## config.mk

```make
export PLATFORM = ihp-sg13g2
export DESIGN_NAME = wiring_scan_ctrl
export DESIGN_NICKNAME = d
export VERILOG_FILES = /design/src/rtl/wiring_scan_ctrl.sv
export SDC_FILE = /design/constraint.sdc
export NUM_CORES = 1
export LEC_CHECK = 0
export ABC_AREA = 1
export BUFFER_PORTS_ARGS = -buffer_cell sg13g2_buf_2
export CAP_MARGIN = 20
export CORE_AREA = 20 20 83 86
export DETAILED_ROUTE_END_ITERATION = 8
export DIE_AREA = 0 0 103 106
export PLACE_DENSITY = 0.73
export SYNTH_ARGS = -nofsm -noshare
export SYNTH_HDL_FRONTEND = slang
export SYNTH_SLANG_ARGS = --single-unit
```

## constraint.sdc

```tcl
create_clock -name clk -period 1.4 [get_ports clk]
set_input_delay 0.28 -clock clk [delete_from_list [all_inputs] [get_ports clk]]
set_output_delay 0.28 -clock clk [all_outputs]
set_load 0.05 [all_outputs]
```

## src/rtl/wiring_scan_ctrl.sv

```systemverilog
// Wiring scan controller: walks the gates of one circuit layer, queries the
// external Add/Mul wiring predicates for each gate, and streams one entry per
// wired gate through a single-entry valid/ready output slot.
//
// Ports:
//   clk, rst_n              clock, asynchronous active-low reset
//   start, layer_in         scan request and layer to scan (sampled in IDLE)
//   busy, done, err         scan in progress, completion pulse, sticky conflict
//   wire_gate, wire_layer   current gate/layer driven to the predicates
//   add_conn, is_add        Add predicate response (combinational)
//   mul_conn, is_mul        Mul predicate response (combinational)
//   out_valid, out_ready    output slot handshake
//   out_gate, out_conn,
//   out_is_mul              output entry payload
//   entry_count             entries emitted in the current or last scan
module wiring_scan_ctrl #(
  parameter int unsigned LN_LAYER = 1,
  parameter int unsigned G        = 3,
  parameter int unsigned NUM_BITS = 3,
  parameter int unsigned LN_G     = 1
) (
  input  logic                  clk,
  input  logic                  rst_n,
  input  logic                  start,
  input  logic [LN_LAYER:0]     layer_in,
  output logic                  busy,
  output logic                  done,
  output logic                  err,
  output logic [LN_G:0]         wire_gate,
  output logic [LN_LAYER:0]     wire_layer,
  input  logic [NUM_BITS:0]     add_conn,
  input  logic                  is_add,
  input  logic [NUM_BITS:0]     mul_conn,
  input  logic                  is_mul,
  output logic                  out_valid,
  input  logic                  out_ready,
  output logic [LN_G:0]         out_gate,
  output logic [NUM_BITS:0]     out_conn,
  output logic                  out_is_mul,
  output logic [LN_G+1:0]       entry_count
);

  localparam int unsigned LW = LN_LAYER + 1;
  localparam int unsigned GW = LN_G + 1;
  localparam int unsigned CW = NUM_BITS + 1;
  localparam int unsigned EW = LN_G + 2;

  localparam logic [GW-1:0] G_LAST = GW'(G - 1);

  typedef enum logic [1:0] {
    IDLE  = 2'd0,
    SCAN  = 2'd1,
    DRAIN = 2'd2
  } state_t;

  state_t          state;
  logic [GW-1:0]   g;
  logic [LW-1:0]   layer_q;

  logic            slot_free_c;
  logic            one_hot_c;
  logic            both_c;
  logic            load_c;
  logic            advance_c;
  logic [CW-1:0]   sel_conn_c;

  // Slot is free if empty or being consumed this cycle.
  always_comb begin
    slot_free_c = 1'b0;
    one_hot_c   = 1'b0;
    both_c      = 1'b0;
    load_c      = 1'b0;
    advance_c   = 1'b0;
    sel_conn_c  = '0;
    slot_free_c = !out_valid || out_ready;
    one_hot_c   = is_add ^ is_mul;
    both_c      = is_add && is_mul;
    load_c      = one_hot_c && slot_free_c;
    // A wired gate advances only once its entry is loaded; unwired gates
    // advance unconditionally.
    advance_c   = load_c || (!is_add && !is_mul);
    sel_conn_c  = is_mul ? mul_conn : add_conn;
  end

  assign wire_gate  = g;
  assign wire_layer = layer_q;

  // Controller FSM with registered outputs.
  always_ff @(posedge clk or negedge rst_n) begin
    if (!rst_n) begin
      state       <= IDLE;
      g           <= '0;
      layer_q     <= '0;
      busy        <= 1'b0;
      done        <= 1'b0;
      err         <= 1'b0;
      out_valid   <= 1'b0;
      out_gate    <= '0;
      out_conn    <= '0;
      out_is_mul  <= 1'b0;
      entry_count <= '0;
    end else begin
      done <= 1'b0;
      // Consumed entry leaves the slot unless reloaded below.
      if (out_valid && out_ready) begin
        out_valid <= 1'b0;
      end

      case (state)
        IDLE: begin
          if (start) begin
            layer_q     <= layer_in;
            entry_count <= '0;
            err         <= 1'b0;
            g           <= '0;
            busy        <= 1'b1;
            state       <= SCAN;
          end
        end

        SCAN: begin
          if (both_c) begin
            // Conflicting predicates: drop the gate and abort the scan.
            err   <= 1'b1;
            state <= DRAIN;
          end else begin
            if (load_c) begin
              out_valid   <= 1'b1;
              out_gate    <= g;
              out_conn    <= sel_conn_c;
              out_is_mul  <= is_mul;
              entry_count <= entry_count + EW'(1);
            end
            if (advance_c) begin
              if (g == G_LAST) begin
                state <= DRAIN;
              end else begin
                g <= g + GW'(1);
              end
            end
          end
        end

        DRAIN: begin
          if (slot_free_c) begin
            busy  <= 1'b0;
            done  <= 1'b1;
            state <= IDLE;
          end
        end

        default: begin
          state <= IDLE;
        end
      endcase
    end
  end

endmodule

```

==> results.py, run 1 <==
metrics = {
    "cells_and_area": {
        "multiInputGateArea_um2": 688,
        "seq_area_um2": 980,
        "syn_to_final_growth_pct": 20.2,
        "diodes": 0,
        "final_common_cell": "buf_2",
        "fillerInstances": 230,
        "layout-drive-gt1-share": 0.290,
        "most-common-layout-cells": "buf_2 (38), nand2_1 (31), dfrbpq_1 (20), o21ai_1 (15), inv_1 (11)",
        "finalNetCount": 173,
    },
    "die": {
        "die_area_um2": 10900,
        "ios": 34,
        "num_rows": 16,
        "fp.dieH_um": 106,
        "start_util": 0.469,
        "taps": 0,
        "core_area_um2": 3770,
        "fp.dieW_um": 103,
    },
    "timing": {
        "hold_viol": 0,
        "fmax_ghz": 0.988,
        "rsz0062_at_grt": "no",
        "finalSetupViolCount": 0,
        "finalCritPeriodShare": 0.723,
        "drv_fanout": 0,
        "skew_ns": 0.00970,
        "setup_ws_ns": 0.388,
        "slew_violations": 0,
        "tightest_slew_ns": 0.221,
        "setup_tns_ns": 0,
        "min_period_ns": 1.01,
        "max_slew_margin": 0.912,
    },
    "cts": {
        "postCtsHoldBufs": 0,
        "cts-buffers-inserted": 5,
        "htree_num_levels": 2,
        "root_buffer": "buf_2",
        "post_cts_resized": 0,
        "cts_setup_buffers": 0,
        "clkLatencyLatePin_ns": 0.19,
        "cts_num_sinks": 20,
        "cts_tree": "built",
        "clk_path_buf_depth": 2,
        "clkTransAtPathRegs_ns": 0.06,
    },
    "setup_path": {
        "r2r_cells": 7,
        "critPathMaxFanout": 7,
        "crit_type": "reg2reg",
        "critical_path_required_ns": 1.46,
        "startpoint_type": "register",
        "end_kind": "register",
        "worstPathArrival_ns": 1.07,
        "cp-startpoint": "state[0]$_DFFE_PN0P_",
        "r2r_start": "state[0]$_DFFE_PN0P_",
        "rr_endpoint": "out_conn[0]$_DFFE_PN0P_",
        "r2r_slack_ns": 0.39,
    },
    "placement": {
        "routabilityCongestion": 0.494,
        "port_buffers": 33,
        "dp_worst_setup_slack_ns": 0.340,
        "hpwl_um": 2810,
    },
    "status": {
        "outcome": "finished clean",
    },
    "power": {
        "switching_share": 0.379,
        "vdd_ir_drop_max_mv": 5.84,
        "intPower_w": 0.00147,
        "clockPowerShare": 0.077,
        "power_w": 0.00237,
        "p_per_area_nw_per_um2": 1120,
        "p_leak_nw": 110,
        "switchingPower_w": 0.000900,
        "pwr-share-comb": 0.404,
        "power_frac_seq": 0.519,
    },
    "grt": {
        "grt_max_degree": 9,
        "antenna_found_initial": 0,
        "grt_pass1_wl_um": 5510,
        "grt_pass1_vias": 864,
        "gr-total-overflow": 0,
        "grt.total_usage": 0.0468,
    },
    "job": {
        "max_cap_violations": 0,
    },
    "drt": {
        "dr.pass1.iters": 6,
        "vias": 842,
        "initialDrtViolationCount": 63,
        "routed_wl_um": 3430,
        "wl_metal2_um": 1950,
        "drc": 0,
        "post_drt_wl_per_cell_um": 22.1,
        "wl_metal3_um": 1400,
        "via_per_inst": 5.43,
        "ant_nets": 0,
        "metal4_length_um": 71,
    },
    "synthesis": {
        "yosys_register_bits": 20,
        "synthTopCellsByArea": "dfrbpq_1 (55%), nand2_1 (13%), o21ai_1 (7.7%)",
        "netlist_area_um2": 1770,
        "synth_nets": 129,
        "yosys_warnings": 1,
        "ys_seq_area_frac": 0.554,
        "postSynthAreaPerCell_um2": 15.7,
        "syn_inst": 113,
        "synthDistinctLibCells": 18,
        "yosysTopAreaCell": "dfrbpq_1",
        "ys.flop_type": "dfrbpq_1",
        "synth_top_area_frac": 0.554,
    },
    "worst_hold_path": {
        "worstHoldPathCells": 2,
        "hold_path.class": "in2reg",
        "min_to": "wire_layer[0]$_DFFE_PN0P_",
        "worstHoldStart": "layer_in[0]",
    },
}
## worst max-delay path by stage
stage / slack (ns) / end / cells after the start
3_5_place_dp: 0.34 / out_conn[0]$_DFFE_PN0P_ / 7
3_3_place_gp: 0.36 / out_conn[0]$_DFFE_PN0P_ / 7
6_report: 0.39 / out_conn[0]$_DFFE_PN0P_ / 7
2_1_floorplan: 0.45 / out_conn[1]$_DFFE_PN0P_ / 7
5_1_grt: 0.29 / out_conn[1]$_DFFE_PN0P_ / 7
4_1_cts: 0.38 / out_conn[0]$_DFFE_PN0P_ / 7
## sequential cells by signal, indices dropped and copies added (netlist names)
signal	flops
done	1
out_conn	4
out_is_mul	1
err	1
out_valid	1
wire_gate	2
state	2
out_gate	2
wire_layer	2
busy	1
entry_count	3
## final cells by class
type                            count  area share
Clock buffer                        5      0.0213
Inverter                           13      0.0367
Multi-Input combinational cell     79       0.323
Sequential cell                    20       0.461
Timing Repair Buffer               38       0.158
## stage by stage
| stage | std cells | utilization | instance area [µm²] | hold WS [ns] |
|---|---|---|---|---|
| floorplan | 113 | - | 1770 | 0.348 |
| global placement | 150 | 0.551 | 2080 | 0.280 |
| detailed placement | 150 | 0.551 | 2080 | 0.282 |
| CTS | 155 | 0.563 | 2130 | 0.286 |
| global route | 155 | 0.563 | 2130 | 0.268 |
| finish | 155 | 0.563 | 2130 | 0.293 |
## power groups by stage
stage               Sequential (W)  Combinational (W)  Clock, W
floorplan                  0.00159           0.000339         0
global placement           0.00124           0.000953         0
detailed placement         0.00125           0.000965         0
CTS                        0.00123           0.000970  0.000190
global route               0.00126            0.00104  0.000211
finish                     0.00123           0.000958  0.000183
## cell families after synthesis
logic type	count (synthesis)	share of synthesized area
and+or+nand+nor	56	0.253
DFF	20	0.554
AOI/OAI and AO/OA	19	0.0984
buffers and inverters	14	0.0574
xor gates and xnor gates	2	0.0164
muxes	2	0.0205
## synth_stat cells (2+ instances only)
cell / number
nand2_1: 31
dfrbpq_1: 20
o21ai_1: 15
inv_1: 11
nor2_1: 9
nand2_2: 4
nand2b_1: 4
nand3_1: 4
a21oi_1: 3
mux2_1: 2
nand4_1: 2
xor2_1: 2
## worst max-delay path, stage by stage (launching register included)
cell and delay [ns]:
dfrbpq_1 0.24, inv_4 0.04, nor2_2 0.13, nand2_2 0.08, inv_2 0.05, nand2_2 0.10
buf_1 0.14, o21ai_1 0.11
## metal layers
layer	vias up	part of all wire	track usage
Metal2	364	0.57	0.131
Metal5	-	0	0
Metal3	15	0.41	0.0662
Metal4	0	0.021	0
Metal1	463	-	-
Note: power is estimated with default switching activity, not from simulation.
==> run 2, diff against run 1 <==
ABC_AREA = 0   (was 1)
CORE_AREA = not set   (was 20 20 83 86)
CORE_MARGIN = 20   (was not set)
CORE_UTILIZATION = 45   (was not set)
DIE_AREA = not set   (was 0 0 103 106)
PLACE_DENSITY = 0.76   (was 0.73)
clock period = 0.9 ns   (was 1.4 ns; I/O delays follow)
==> results.py, run 2 <==
metrics = {
    "synthesis": {
        "yosys_register_bits": 20,
        "synth_common_cells": "dfrbpq_1 (20), nor2_1 (12), a21oi_1 (9), o21ai_1 (7)",
        "synthTopCellsByArea": "dfrbpq_1 (56%), mux2_1 (5.2%), nor2_1 (5.0%)",
        "ys.flop_type": "dfrbpq_1",
        "synthDistinctLibCells": 22,
        "post-synth-top-count-cell": "dfrbpq_1",
        "ys_seq_area_frac": 0.565,
        "synth_nets": 112,
        "synth_top_area_frac": 0.565,
        "postSynthAreaPerCell_um2": 18.1,
        "netlist_area_um2": 1730,
        "yosys_warnings": 1,
        "yosysTopAreaCell": "dfrbpq_1",
        "syn_inst": 96,
    },
    "cts": {
        "clk_path_buf_depth": 2,
        "cts_num_sinks": 20,
        "clkLatencyLatePin_ns": 0.19,
        "root_buffer": "buf_2",
        "clkTransAtPathRegs_ns": 0.06,
        "postCtsHoldBufs": 0,
        "htree_num_levels": 2,
        "cts_tree": "built",
        "cts-buffers-inserted": 5,
    },
    "worst_hold_path": {
        "worstHoldPathCells": 2,
        "min_to": "wire_layer[1]$_DFFE_PN0P_",
        "hold_path.class": "in2reg",
        "worstHoldStart": "layer_in[1]",
    },
    "drt": {
        "drc": 0,
        "routed_wl_um": 3270,
        "vias": 763,
        "ant_nets": 0,
        "dr.pass1.iters": 4,
        "post_drt_wl_per_cell_um": 22.9,
        "via_per_inst": 5.34,
        "initialDrtViolationCount": 48,
    },
    "timing": {
        "finalCritPeriodShare": 0.943,
        "rsz0062_at_grt": "yes",
        "hold_viol": 0,
        "whs_ns": 0.190,
        "max_slew_margin": 0.944,
        "drv_fanout": 0,
        "skew_ns": 0.00492,
        "fmax_ghz": 1.18,
        "finalSetupViolCount": 0,
        "tightest_slew_ns": 0.140,
        "min_period_ns": 0.849,
        "slew_violations": 0,
    },
    "setup_path": {
        "crit_type": "reg2reg",
        "startpoint_type": "register",
        "max_stage_delay_ns": 0.22,
        "end_kind": "register",
        "worstPathArrival_ns": 0.92,
        "critical_path_required_ns": 0.97,
        "rr_endpoint": "out_gate[1]$_DFFE_PN0P_",
        "r2r_cells": 5,
        "r2r_slack_ns": 0.05,
        "critPathSlowestCell": "dfrbpq_2",
        "critPathMaxFanout": 6,
        "r2r_start": "state[0]$_DFFE_PN0P_",
        "path_cells": "nor2b_2 -> nand3_1 -> buf_1 -> nand2_1 -> o21ai_1",
    },
    "cells_and_area": {
        "syn_to_final_growth_pct": 22.3,
        "most-common-layout-cells": "buf_2 (41), dfrbpq_1 (19), nor2_1 (12), a21oi_1 (9), buf_1 (9)",
        "post-route-util": 0.604,
        "finalNetCount": 161,
        "largest_register": "out_conn",
        "reg_top3": "out_conn x4, entry_count x3",
        "layout.cells.non_filler": 143,
        "diodes": 0,
        "layout-drive-gt1-share": 0.322,
        "largest_reg_flops": 4,
        "final_common_cell": "buf_2",
    },
    "placement": {
        "place_inst": 136,
        "port_buffers": 33,
        "routabilityCongestion": 0.508,
        "hpwl_um": 2690,
    },
    "power": {
        "vdd_ir_drop_max_mv": 9.62,
        "p_leak_nw": 98.1,
        "p_per_area_nw_per_um2": 1750,
    },
    "die": {
        "ios": 34,
        "num_rows": 15,
        "fp.dieW_um": 102,
        "core_area_um2": 3510,
        "die_area_um2": 10400,
        "taps": 0,
        "start_util": 0.494,
        "fp.dieH_um": 102,
    },
    "grt": {
        "antenna_found_initial": 0,
        "grt_pass1_wl_um": 5140,
        "grt.total_usage": 0.0452,
        "grt_max_degree": 9,
        "gr-total-overflow": 0,
        "grt_pass1_vias": 808,
    },
    "job": {
        "max_cap_violations": 0,
    },
    "status": {
        "outcome": "finished clean",
    },
}
==> run 2: what timing repair did <==
item                                   in CTS  in global routing
setup buffers                               0                  2
setup endpoints to repair                   0                 11
endpoints found under the hold margin       0                  0
gates resized for setup                     0                  2
==> run 2: layout make-up <==
cell class              count  area, µm²
clock buffers               5       45.4
fillers                   193       1390
inverters                   5       27.2
multi-input cells          67        651
flip-flops and latches     20        982
repair buffers             46        415
==> run 2: critical path: cells and delay by family, from the launching register on <==
family	cells	cell delay [ns]
AND/OR/NAND/NOR	3	0.33
AO/OA/AOI/OAI	1	0.04
buffers and inverters	1	0.15
flip-flops	1	0.22
==> run 2: how the worst max path moves through the flow <==
| stage | start | end | depth (start not counted) |
|---|---|---|---|
| 3_5_place_dp | is_mul | out_conn[0]$_DFFE_PN0P_ | 6 |
| 3_3_place_gp | is_mul | entry_count[1]$_DFFE_PN0P_ | 6 |
| 6_report | state[0]$_DFFE_PN0P_ | out_gate[1]$_DFFE_PN0P_ | 5 |
| 4_1_cts | state[0]$_DFFE_PN0P_ | entry_count[1]$_DFFE_PN0P_ | 5 |
| 5_1_grt | state[0]$_DFFE_PN0P_ | entry_count[1]$_DFFE_PN0P_ | 5 |
| 2_1_floorplan | out_valid$_DFF_PN0_ | out_is_mul$_DFFE_PN0P_ | 4 |
==> run 2: metal layers <==
layer   up-vias  wire (µm)  global-route usage
Metal5        -          0                   0
Metal4        0         22                   0
Metal3        6       1330              0.0687
Metal2      329       1920               0.119
Metal1      428          -                   -
==> run 2: report_power, final <==
group	internal, W	switching (W)	total, W
sequential	0.00173	0.000175	0.00191
clock	0.000110	0.000176	0.000286
combinational	0.000544	0.000973	0.00152
==> run 2: stage by stage <==
step	total power (W)	area, µm²	setup TNS (ns)	setup slack [ns]
finish	0.00371	2120	0	0.0514
global route	0.00387	2120	-0.0240	-0.0201
CTS	0.00371	2100	0	0.00975
detailed placement	0.00343	2060	-0.0436	-0.0134
global placement	0.00338	2060	0	0.0128
floorplan	0.00298	1730	0	0.0154
==> run 2: cell families after synthesis <==
kind of cell / Yosys count / share of synthesized area
AOI/OAI and AO/OA: 19 / 0.104
xor gates and xnor gates: 1 / 0.00837
muxes: 5 / 0.0523
DFF: 20 / 0.565
buffers and inverters: 9 / 0.0596
and+or+nand+nor: 42 / 0.211
==> run 3, diff against run 2 <==
BUFFER_PORTS_ARGS = -buffer_cell sg13g2_buf_1   (was -buffer_cell sg13g2_buf_2)
CORE_AREA = 20 20 83 86   (was not set)
CORE_MARGIN = not set   (was 20)
CORE_UTILIZATION = not set   (was 45)
CTS_BUF_LIST = sg13g2_buf_4   (was not set)
DIE_AREA = 0 0 103 106   (was not set)
PLACE_DENSITY = 0.75   (was 0.76)
==> results.py, run 3 (synthesis results as in run 2) <==
metrics = {
    "status": {
        "outcome": "finished clean",
    },
    "die": {
        "num_rows": 16,
        "start_util": 0.460,
        "ios": 34,
        "fp.dieW_um": 103,
        "fp.dieH_um": 106,
        "taps": 0,
        "core_area_um2": 3770,
        "die_area_um2": 10900,
    },
    "grt": {
        "grt_pass1_wl_um": 5260,
        "grt_use_metal3": 0.0718,
        "busiest_layer": "Metal2",
        "gr-total-overflow": 0,
        "grt_util_metal2": 0.118,
        "grt_pass1_vias": 824,
        "antenna_found_initial": 0,
        "grt.total_usage": 0.0457,
        "grt_max_degree": 9,
        "metal4_usage": 0,
    },
    "cts": {
        "clk_path_buf_depth": 2,
        "clkTransAtPathRegs_ns": 0.04,
        "clkLatencyLatePin_ns": 0.19,
        "cts_num_sinks": 20,
        "cts-buffers-inserted": 5,
        "root_buffer": "buf_4",
        "htree_num_levels": 2,
        "cts_tree": "built",
    },
    "timing": {
        "skew_ns": 0.00362,
        "fmax_ghz": 1.19,
        "setup_tns_ns": 0,
        "hold_viol": 0,
        "rsz0062_at_grt": "no",
        "drv_fanout": 0,
        "max_slew_margin": 0.909,
        "setup_ws_ns": 0.0584,
        "finalCritPeriodShare": 0.935,
        "min_period_ns": 0.842,
        "finalSetupViolCount": 0,
        "whs_ns": 0.186,
        "slew_violations": 0,
        "tightest_slew_ns": 0.228,
    },
    "job": {
        "max_cap_violations": 0,
    },
    "setup_path": {
        "path_cells": "buf_1",
        "end_kind": "primary output",
        "crit_buf_inv": 1,
        "max_stage_delay_ns": 0.24,
        "crit_type": "reg2out",
        "worstPathArrival_ns": 0.66,
        "startpoint_type": "register",
        "critPathSlowestCell": "dfrbpq_1",
        "crit_family": "flip-flops",
        "critical_path_required_ns": 0.72,
        "critPathMaxFanout": 6,
    },
    "drt": {
        "via_per_inst": 5.46,
        "post_drt_wl_per_cell_um": 22.5,
        "routed_wl_um": 3260,
        "initialDrtViolationCount": 67,
        "vias": 791,
        "ant_nets": 0,
        "drc": 0,
        "dr.pass1.iters": 3,
    },
    "cells_and_area": {
        "layout-drive-gt1-share": 0.103,
        "post-route-util": 0.564,
        "final_common_cell": "buf_1",
        "most-common-layout-cells": "buf_1 (44), dfrbpq_1 (19), nor2_1 (12), a21oi_1 (9), o21ai_1 (7)",
        "finalNetCount": 163,
        "final_area_um2": 2130,
        "largest_register": "out_conn",
        "syn_to_final_growth_pct": 22.7,
        "largest_reg_flops": 4,
        "diodes": 0,
        "reg_top3": "out_conn x4, entry_count x3",
    },
    "placement": {
        "routabilityCongestion": 0.530,
        "hpwl_um": 2660,
        "port_buffers": 33,
        "dp_worst_setup_slack_ns": -0.0363,
        "dpl_cell_area_um2": 2040,
    },
    "power": {
        "vdd_ir_drop_max_mv": 12.2,
        "p_leak_nw": 112,
        "p_per_area_nw_per_um2": 1750,
    },
    "worst_hold_path": {
        "hold_path.class": "in2reg",
    },
}
-- run 3: changes by cell type in the layout (fill, tap and decap cells not counted), sizes merged --
| cell | change |
|---|---|
| buf | +2 |
-- run 3: what timing repair did --
action | in CTS | in global routing
hold buffers | 0 | 0
setup buffers | 0 | 1
resized for setup | 0 | 3
setup endpoints to repair | 0 | 10
hold endpoints to repair | 0 | 0
-- run 3: final timing paths --
kind	start	end	slack [ns]	cells after the start
setup / recovery	entry_count[0]$_DFFE_PN0P_	entry_count[0]	0.06	1
hold / removal	layer_in[1]	wire_layer[1]$_DFFE_PN0P_	0.19	2
setup reg to reg	state[0]$_DFFE_PN0P_	entry_count[2]$_DFFE_PN0P_	0.07	6
hold reg to reg	out_gate[0]$_DFFE_PN0P_	out_gate[0]$_DFFE_PN0P_	0.29	2
max in group asynchronous	rst_n	busy$_DFFE_PN0P_	0.43	2
min in group asynchronous	rst_n	state[1]$_DFFE_PN0P_	0.29	2
-- run 3: final cells by class --
class / instances / area, µm²
timing repair buffer: 48 / 390
inverter: 5 / 27.2
sequential: 20 / 982
multi-input combinational: 67 / 657
clock buffer: 5 / 72.6
fill: 219 / 1650
-- run 3: power breakdown --
group,internal (W),switching (W)
Combinational,0.000480,0.000959
Clock,0.000204,0.000182
Sequential,0.00174,0.000168
Total,0.00242,0.00131
-- run 3: through the flow --
stage / power, W / std cells
2_1_floorplan: 0.00298 / 96
3_3_place_gp: 0.00332 / 139
3_5_place_dp: 0.00335 / 139
4_1_cts: 0.00374 / 144
5_1_grt: 0.00393 / 145
6_report: 0.00373 / 145
-- run 3: routing by layer --
| metal | up-vias | routed length [µm] |
|---|---|---|
| Metal5 | - | 0 |
| Metal4 | 0 | 21 |
| Metal3 | 4 | 1480 |
| Metal2 | 349 | 1760 |
| Metal1 | 438 | - |
